[config.mk]
export PLATFORM = asap7
export DESIGN_NAME = icache
export DESIGN_NICKNAME = d
export VERILOG_FILES = /design/src/rtl/brisc_pkg.sv /design/src/rtl/icache_array.sv /design/src/rtl/icache.sv
export SDC_FILE = /design/constraint.sdc
export NUM_CORES = 1
export LEC_CHECK = 0
export BUFFER_PORTS_ARGS = -buffer_cell BUFx2_ASAP7_75t_R
export CAP_MARGIN = 20
export CORE_ASPECT_RATIO = 1.75
export CORE_MARGIN = 1.2
export CORE_UTILIZATION = 35
export CORNER = TC
export DETAILED_ROUTE_END_ITERATION = 8
export PLACE_DENSITY = 0.64
export SETUP_SLACK_MARGIN = 10.0
export SYNTH_ARGS = -nofsm -noshare
export SYNTH_HDL_FRONTEND = slang
export SYNTH_SLANG_ARGS = --single-unit
[constraint.sdc]
# times in ps, capacitances in fF
create_clock -name i_clk -period 440 [get_ports i_clk]
set_input_delay 22 -clock i_clk [delete_from_list [all_inputs] [get_ports i_clk]]
set_output_delay 22 -clock i_clk [all_outputs]
set_load 0.5 [all_outputs]
[src/rtl/brisc_pkg.sv]
// Shared types and default geometry for the brisc instruction cache.
package brisc_pkg;

    localparam int ADDR_W     = 32;
    localparam int DATA_W     = 32;
    localparam int BYTE_OFF_W = 2;

    localparam int ICACHE_NUM_LINES  = 4;
    localparam int ICACHE_LINE_WORDS = 4;
    localparam int ICACHE_OFF_W      = $clog2(ICACHE_LINE_WORDS);
    localparam int ICACHE_IDX_W      = $clog2(ICACHE_NUM_LINES);
    localparam int ICACHE_TAG_W      = ADDR_W - BYTE_OFF_W - ICACHE_OFF_W - ICACHE_IDX_W;

    typedef enum logic {IDLE, FILL} icache_state_e;

endpackage

[src/rtl/icache_array.sv]
// Valid/tag/data storage for the direct-mapped icache.
// Combinational read port; synchronous word write with valid set/clear.
module icache_array
    import brisc_pkg::*;
#(
    parameter int NUM_LINES  = ICACHE_NUM_LINES,
    parameter int LINE_WORDS = ICACHE_LINE_WORDS,
    parameter int TAG_W      = ICACHE_TAG_W,
    localparam int IDX_W     = $clog2(NUM_LINES),
    localparam int OFF_W     = $clog2(LINE_WORDS)
) (
    input  logic              i_clk,
    input  logic              i_rst,
    input  logic [IDX_W-1:0]  i_rd_idx,
    input  logic [OFF_W-1:0]  i_rd_word,
    output logic              o_rd_valid,
    output logic [TAG_W-1:0]  o_rd_tag,
    output logic [DATA_W-1:0] o_rd_data,
    input  logic [IDX_W-1:0]  i_wr_idx,
    input  logic [OFF_W-1:0]  i_wr_word,
    input  logic              i_wr_en,
    input  logic [DATA_W-1:0] i_wr_data,
    input  logic [TAG_W-1:0]  i_wr_tag,
    input  logic              i_set_valid,
    input  logic              i_clr_valid
);

    logic [DATA_W-1:0]    r_data [NUM_LINES][LINE_WORDS];
    logic [TAG_W-1:0]     r_tag  [NUM_LINES];
    logic [NUM_LINES-1:0] r_valid;

    // Data and tags are deliberately left unreset; valid alone gates hits.
    always_ff @(posedge i_clk) begin
        if (i_wr_en) begin
            r_data[i_wr_idx][i_wr_word] <= i_wr_data;
        end
        if (i_set_valid) begin
            r_tag[i_wr_idx] <= i_wr_tag;
        end
    end

    always_ff @(posedge i_clk or posedge i_rst) begin
        if (i_rst) begin
            r_valid <= '0;
        end else if (i_clr_valid) begin
            r_valid[i_wr_idx] <= 1'b0;
        end else if (i_set_valid) begin
            r_valid[i_wr_idx] <= 1'b1;
        end
    end

    assign o_rd_valid = r_valid[i_rd_idx];
    assign o_rd_tag   = r_tag[i_rd_idx];
    assign o_rd_data  = r_data[i_rd_idx][i_rd_word];

endmodule

[src/rtl/icache.sv]
// Direct-mapped read-only instruction cache: combinational hits, and a
// line fill one word at a time over a level-req / pulse-resp RAM port.
module icache
    import brisc_pkg::*;
#(
    parameter int NUM_LINES  = ICACHE_NUM_LINES,
    parameter int LINE_WORDS = ICACHE_LINE_WORDS
) (
    input  logic              i_clk,
    input  logic              i_rst,
    input  logic              i_cpu_req,
    input  logic [ADDR_W-1:0] i_cpu_addr,
    output logic              o_cpu_ready,
    output logic [DATA_W-1:0] o_cpu_data,
    output logic              o_mem_req,
    output logic [ADDR_W-1:0] o_mem_addr,
    input  logic              i_mem_resp,
    input  logic [DATA_W-1:0] i_mem_data
);

    localparam int OFF_W  = $clog2(LINE_WORDS);
    localparam int IDX_W  = $clog2(NUM_LINES);
    localparam int LO_IDX = BYTE_OFF_W + OFF_W;
    localparam int LO_TAG = LO_IDX + IDX_W;
    localparam int TAG_W  = ADDR_W - LO_TAG;
    localparam int LINE_W = ADDR_W - LO_IDX;
    localparam logic [OFF_W-1:0] LAST_WORD = OFF_W'(LINE_WORDS - 1);

    icache_state_e     r_state, w_state_nxt;
    logic [OFF_W-1:0]  r_cnt, w_cnt_nxt;
    logic [LINE_W-1:0] r_line, w_line_nxt;

    logic [OFF_W-1:0]  w_cpu_word;
    logic [IDX_W-1:0]  w_cpu_idx;
    logic [TAG_W-1:0]  w_cpu_tag;
    logic              w_unused_byte;
    logic              w_rd_valid;
    logic [TAG_W-1:0]  w_rd_tag;
    logic [DATA_W-1:0] w_rd_data;
    logic [IDX_W-1:0]  w_wr_idx;
    logic              w_wr_en, w_set_valid, w_clr_valid, w_hit;

    assign w_cpu_word    = i_cpu_addr[LO_IDX-1:BYTE_OFF_W];
    assign w_cpu_idx     = i_cpu_addr[LO_TAG-1:LO_IDX];
    assign w_cpu_tag     = i_cpu_addr[ADDR_W-1:LO_TAG];
    assign w_unused_byte = ^i_cpu_addr[BYTE_OFF_W-1:0];

    icache_array #(
        .NUM_LINES  (NUM_LINES),
        .LINE_WORDS (LINE_WORDS),
        .TAG_W      (TAG_W)
    ) u_array (
        .i_clk       (i_clk),
        .i_rst       (i_rst),
        .i_rd_idx    (w_cpu_idx),
        .i_rd_word   (w_cpu_word),
        .o_rd_valid  (w_rd_valid),
        .o_rd_tag    (w_rd_tag),
        .o_rd_data   (w_rd_data),
        .i_wr_idx    (w_wr_idx),
        .i_wr_word   (r_cnt),
        .i_wr_en     (w_wr_en),
        .i_wr_data   (i_mem_data),
        .i_wr_tag    (r_line[LINE_W-1:IDX_W]),
        .i_set_valid (w_set_valid),
        .i_clr_valid (w_clr_valid)
    );

    always_ff @(posedge i_clk or posedge i_rst) begin
        if (i_rst) begin
            r_state <= IDLE;
            r_cnt   <= '0;
            r_line  <= '0;
        end else begin
            r_state <= w_state_nxt;
            r_cnt   <= w_cnt_nxt;
            r_line  <= w_line_nxt;
        end
    end

    always_comb begin
        w_state_nxt = r_state;
        w_cnt_nxt   = r_cnt;
        w_line_nxt  = r_line;
        w_wr_idx    = r_line[IDX_W-1:0];
        w_wr_en     = 1'b0;
        w_set_valid = 1'b0;
        w_clr_valid = 1'b0;
        w_hit       = 1'b0;
        o_cpu_ready = 1'b0;
        o_cpu_data  = '0;
        o_mem_req   = 1'b0;
        o_mem_addr  = '0;
        case (r_state)
            IDLE: begin
                w_hit = i_cpu_req && w_rd_valid && (w_rd_tag == w_cpu_tag);
                if (w_hit) begin
                    o_cpu_ready = 1'b1;
                    o_cpu_data  = w_rd_data;
                end else if (i_cpu_req) begin
                    // Evict up front so the line never looks valid mid-fill.
                    w_wr_idx    = w_cpu_idx;
                    w_clr_valid = 1'b1;
                    w_line_nxt  = i_cpu_addr[ADDR_W-1:LO_IDX];
                    w_cnt_nxt   = '0;
                    w_state_nxt = FILL;
                end
            end
            FILL: begin
                o_mem_req  = 1'b1;
                o_mem_addr = {r_line, r_cnt, {BYTE_OFF_W{1'b0}}};
                if (i_mem_resp) begin
                    w_wr_en = 1'b1;
                    if (r_cnt == LAST_WORD) begin
                        w_set_valid = 1'b1;
                        w_cnt_nxt   = '0;
                        w_state_nxt = IDLE;
                    end else begin
                        w_cnt_nxt = r_cnt + OFF_W'(1);
                    end
                end
            end
            default: w_state_nxt = IDLE;
        endcase
    end

endmodule
# Yosys cells after proc, flatten, opt, wreduce, memory -nomap -nowiden
# Memory sizes are Yosys's and may differ from the RTL's.
# Cells that the tools add are included.
# word_totals
register_bits,35
ram_bits,616
wordCells,72
memories,2
# memory_table
memory,words,word_bits,rd,rd_clocked_by_memory_dff,wr,line,source
u_array.r_data,4,128,1,0,1,icache_array.sv:28,logic [DATA_W-1:0] r_data [NUM_LINES][LINE_WORDS];
u_array.r_tag,4,26,1,0,1,icache_array.sv:29,logic [TAG_W-1:0] r_tag [NUM_LINES];
# classes
n_addsub,1
n_lt_le_gt_ge,6
eq_ne,5
mux,40
bitwise_logic,7
reduce_logical,7
# ops
op,count
two-way mux 32 bit,6
two-way mux 128 bit,1
binary-select mux 32 bit (select 2 bit),1
demux 32 bit (select 2 bit),1
== test 26 bit,1
two-way mux 1 bit,18
two-way mux 2 bit,7
two-way mux 4 bit,2
">= comparator 3 bit, second input constant",2
"< comparator 2 x 3 -> 1 bit, second input constant",2
"inequality test 2 bit, second input constant",3
NOT 2 -> 3 bit,2
AND reduction 3 bit,2
AND 4 bit,1
logical AND 1 bit,4
NOT 4 bit,1
OR 4 bit,1
case mux 2 bit (2 select lines),1
"< comparator 3 x 1 -> 1 bit, second input constant",1
"adder 2 x 1 -> 2 bit, second input constant",1
binary-select mux 1 bit (select 2 bit),1
demux 1 bit (select 2 bit),1
"== test 2 bit, second input constant",1
">= comparator 2 x 1 -> 1 bit, second input constant",1
other kinds (3),4

# Depth between registers and ports, before layout
# depth
depth_word,13
mapped_depth,15
depth_no_buf,9

# By module
# From an unflattened synthesis, not the netlist that was laid out.
# unflattened
hier_cells,3563
hier_area_um2,460.057
# by_module_without_submodules
module,n_inst,cells_each,area_each_um2
icache_array,1,3242,416.682
icache,1,321,43.376

# Worst setup path before layout
# No wires, ideal clock.
# synth_timing
path_kind,input -> register
startpoint,in i_cpu_addr[5]
endpoint,reg r_line[1]
arrival_time_ps,403.1
required_time_ps,421.2
setup_slack_ps,18.1
cell_stages,14
cell_sequence,BUFx6f > BUFx6f > AND2x2 > AO21x2 > AO22x1 > OR5x1 > OR4x1 > NOR3x1 > AO21x2 > BUFx6f > BUFx6f > BUFx3 > BUFx3 > OA21x2
# synth_between
elab_chain_cells,6
elab_cells_between_ends,8
classes_between,eq/ne (1); mux (2); bitwise (1); reduce/logical (3); memory (1)
# synth_lines
item,line,source
from (decl),icache.sv:12,"input logic [ADDR_W-1:0] i_cpu_addr,"
branches (longest 6 deep; another with memory read (4 x 26 bit)),n/a,
to (signal assigned),icache.sv:77,r_line <= w_line_nxt;
to (decl),icache.sv:31,"logic [LINE_W-1:0] r_line, w_line_nxt;"
# Parallel ways; which one is timed is not known. The select of a mux whose other input is x is not followed.
# A chain may end at the register's enable or synchronous reset.

# Worst setup path in the final report
# layout_timing
startpoint,mem u_array.r_tag[3][16] (netlist bit)
endpoint,out o_cpu_data[30]
# layout_between
elab_chain_cells,5
# layout_lines
item,line,source
from (decl),icache_array.sv:29,
memory read (4 x 26 bit),n/a,
== test 26 bit,icache.sv:96,w_hit = i_cpu_req && w_rd_valid && (w_rd_tag == w_cpu_tag);
logical AND 1 bit,icache.sv:96,
two-way mux 32 bit,icache.sv:97,if (w_hit) begin
two-way mux 32 bit,icache.sv:94,case (r_state)
to (decl),icache.sv:14,"output logic [DATA_W-1:0] o_cpu_data,"
# No other way between the ends.

==> results.json <==
{
  "hpwl_um": 7589,
  "required_ps": 418,
  "crit_path_end_kind": "output port",
  "synthCells": 3176,
  "placed_cell_area_um2": 473.8,
  "synth_area_leader_cell": "DFFHQNx1",
  "yosysUniqueCellTypes": 39,
  "slew_violations": 0,
  "drt_iter0_drc": 709,
  "yosysMostFrequentCell": "DFFHQNx1",
  "worstSetupPathType": "flop to output port",
  "setup_viol": 181,
  "max-cap-violations": 0,
  "drc": 0,
  "io_buffers": 129,
  "htreeDepth": 2,
  "rsz0062_at_grt": "yes",
  "synth_top_cell_area_share_pct": 39.70,
  "antenna_left": 0,
  "root_buffer": "BUFx16f",
  "grt_use_total_pct": 9.494,
  "cts_tree": "done",
  "startpoint_type": "flop",
  "synth_seq_cells": 651,
  "reg2reg_to": "u_array.r_data[3][7]$_DFFE_PP_",
  "fin_crit_ps": 503.7,
  "drive_above_1_share_pct": 31.43,
  "fillCellCount": 5839,
  "avgSynthCellArea_um2": 0.1425,
  "rr_worst_depth": 13,
  "ios": 134,
  "fmax_mhz": 1985,
  "fin_nets": 3569,
  "fp.dieW_um": 29.58,
  "cts.path.max_buffers": 3,
  "place.gp.congestion": 0.6114,
  "ys_warn_count": 1,
  "hold_start": "i_mem_data[17]",
  "chipHeight_um": 49.96,
  "r2r-start": "u_array.r_tag[2][9]$_DFFE_PP_",
  "post-route-period-util_pct": 114.5,
  "relSlewSlack_pct": 9.448,
  "wl_per_cell_um": 3.031,
  "hp-class": "input pin to flop",
  "grt_pass1_vias": 28760,
  "seqCellArea_um2": 192.9,
  "crit_slowest_cell": "DFFHQNx1",
  "netlist_area_um2": 452.4,
  "outcome": "finished with violations",
  "synthFlopType": "DFFHQNx1",
  "synthTopCellsByCount": "DFFHQNx1, OAI22x1, NAND2x1",
  "clock_latency_ps": 86,
  "worst-slew-pin-transition_ps": 289.8,
  "fin_area_um2": 519.4,
  "async_flop_share_pct": 5.376,
  "grt_pass1_wl_um": 17460,
  "worst-path-max-fanout": 13,
  "rows": 175,
  "grt.overflow.total": 0,
  "reg2reg_slack_ps": -13,
  "drt_wl_total_um": 12020,
  "p_leak_uw": 0.4621,
  "min_path_cells": 4,
  "utilization_pct": 40.55,
  "crit_chain": "AND2x2 -> AO21x1 -> AND2x2 -> AO21x1 -> XOR2x2 -> AND4x1 -> AND5x1 -> AND4x2 -> BUFx6f -> OA21x2 -> BUFx3",
  "place_ws_ps": -25.36,
  "finalHoldViolCount": 0,
  "arrival_ps": 482,
  "fin_skew_ps": 10.00,
  "viasPerCell": 8.139,
  "pwr_density_cell_mw_per_mm2": 16620,
  "clk_pin_slew_ps": 20,
  "yosysSeqAreaShare_pct": 42.63,
  "fin_ws_ps": -63.71,
  "core-area_mm2": 0.001281,
  "worstSetupStartpoint": "u_array.r_tag[3][16]$_DFFE_PP_",
  "cts_buffers": 35,
  "vdd_ir_drop_max_uv": 7663,
  "via_count": 32280,
  "fin_tns_setup_ps": -2830,
  "post_synth_main_area_contributors": "DFFHQNx1, OAI22x1, NAND2x1",
  "area_delta_synth_final_pct": 14.80,
  "multi_input_comb_area_um2": 218.8,
  "grt_max_degree": 146,
  "n_antenna_cell": 0,
  "cts.sinks": 651,
  "dieArea_mm2": 0.001478,
  "hold_end": "u_array.r_data[3][113]$_DFFE_PP_",
  "dr.pass1.iters": 4,
  "violations": "negative setup slack",
  "cp_slowest_stage_delay_ps": 60,
  "start_util_pct": 35.32
}
-- state kept, by name, indices dropped and copies added (netlist names) --
signal / count
r_cnt: 2
r_line: 28
r_state: 1
u_array.r_data: 512
u_array.r_tag: 104
u_array.r_valid: 4
-- worst max-delay path by stage --
stage | endpoint | slack [ps] | cells after the start
floorplan | r_line[1]$_DFFE_PP0P_ | 18 | 14
global placement | u_array.r_valid[1]$_DFFE_PP0P_ | -26 | 14
detailed placement | u_array.r_valid[1]$_DFFE_PP0P_ | -25 | 14
CTS | o_cpu_data[29] | -75 | 11
global route | o_cpu_data[30] | -77 | 11
finish | o_cpu_data[30] | -64 | 11
-- per-stage QoR --
stage	hold WS, ps	power, uW	instances
6_report	11.06	8630	3966
3_3_place_gp	50.75	6770	3685
3_5_place_dp	51.05	6797	3685
4_1_cts	0.1782	8600	3957
2_1_floorplan	32.67	6241	3211
5_1_grt	4.965	8868	3966
-- cell families after synthesis --
kind of cell           after synthesis  share of synthesized area [%]
AO/OA/AOI/OAI                     1057                          30.89
other                                2                        0.01934
XOR/XNOR                            11                         0.3899
AND/OR/NAND/NOR                    851                          16.81
flip-flops                         651                          42.63
buffers and inverters              604                          9.258
-- per-layer routing --
metal | track usage, % | vias to the layer above | share of wire, % | routed length [um]
M4 | 1.308 | 166 | 8.1 | 971
M3 | 21.75 | 1727 | 54 | 6530
M7 | 0 | - | 0.025 | 3
M2 | 20.61 | 18510 | 35 | 4190
M1 | - | 11870 | - | -
M5 | 1.871 | 5 | 2.7 | 324
M6 | 0 | 3 | 0 | 0
-- cell type report --
cell class	instances	area share, %
timing repair buffer	565	11.64
inverter	291	2.465
clock buffer	50	3.444
sequential	651	37.14
tie	37	0.3116
multi-input combinational	1920	42.13
clock inverter	14	0.4127
tap	438	2.459
-- repair_timing --
action | 4_1_cts | 5_1_grt
hold endpoints to repair | 579 | 0
hold buffers | 159 | 0
gates cloned | 27 | 1
gates resized for setup | 159 | 12
setup endpoints to repair | 450 | 588
pin swaps | 5 | 4
setup buffers | 22 | 7
-- where the power goes --
part           total (uW)  internal, uW  switching [uW]
logic                3090          1540            1550
clock network        1580           929             654
registers            3960          3270             688
-- critical path, delay by kind of cell (launching register included) --
family                 cells  cell delay, ps
XOR/XNOR                   1              37
AO/OA/AOI/OAI              3              79
AND/OR/NAND/NOR            5             163
flip-flops                 1              60
buffers and inverters      2              48
-- layout by cell type, fill, tap and decap left out, types with 6 or more instances in the layout --
master       synthesis  layout
BUFx6f              39     104
BUFx4f               2      17
OR2x2               18      18
XOR2x2               7       7
OA21x2              70      70
AND4x1              11      10
AND3x4               1      10
BUFx10               0      15
NAND2x1            437     437
BUFx24               0      36
AO21x1              43      43
OR4x1                6       6
TIEHIx1              1      35
AOI21x1             12      12
AND3x1              94      81
NAND3x1              7       7
OR5x1                8       8
AND2x2              78      78
INVx1              291     288
AOI22x1            111     111
OAI22x1            520     520
AO22x1               7       6
BUFx2              182     259
DFFHQNx1           616     616
NOR2x1              42      42
DFFASRHQNx1         35      35
BUFx12f             12      35
OA211x2            278     278
OR3x1              139     139
BUFx3               78     140
(Power assumes the default switching activity.)
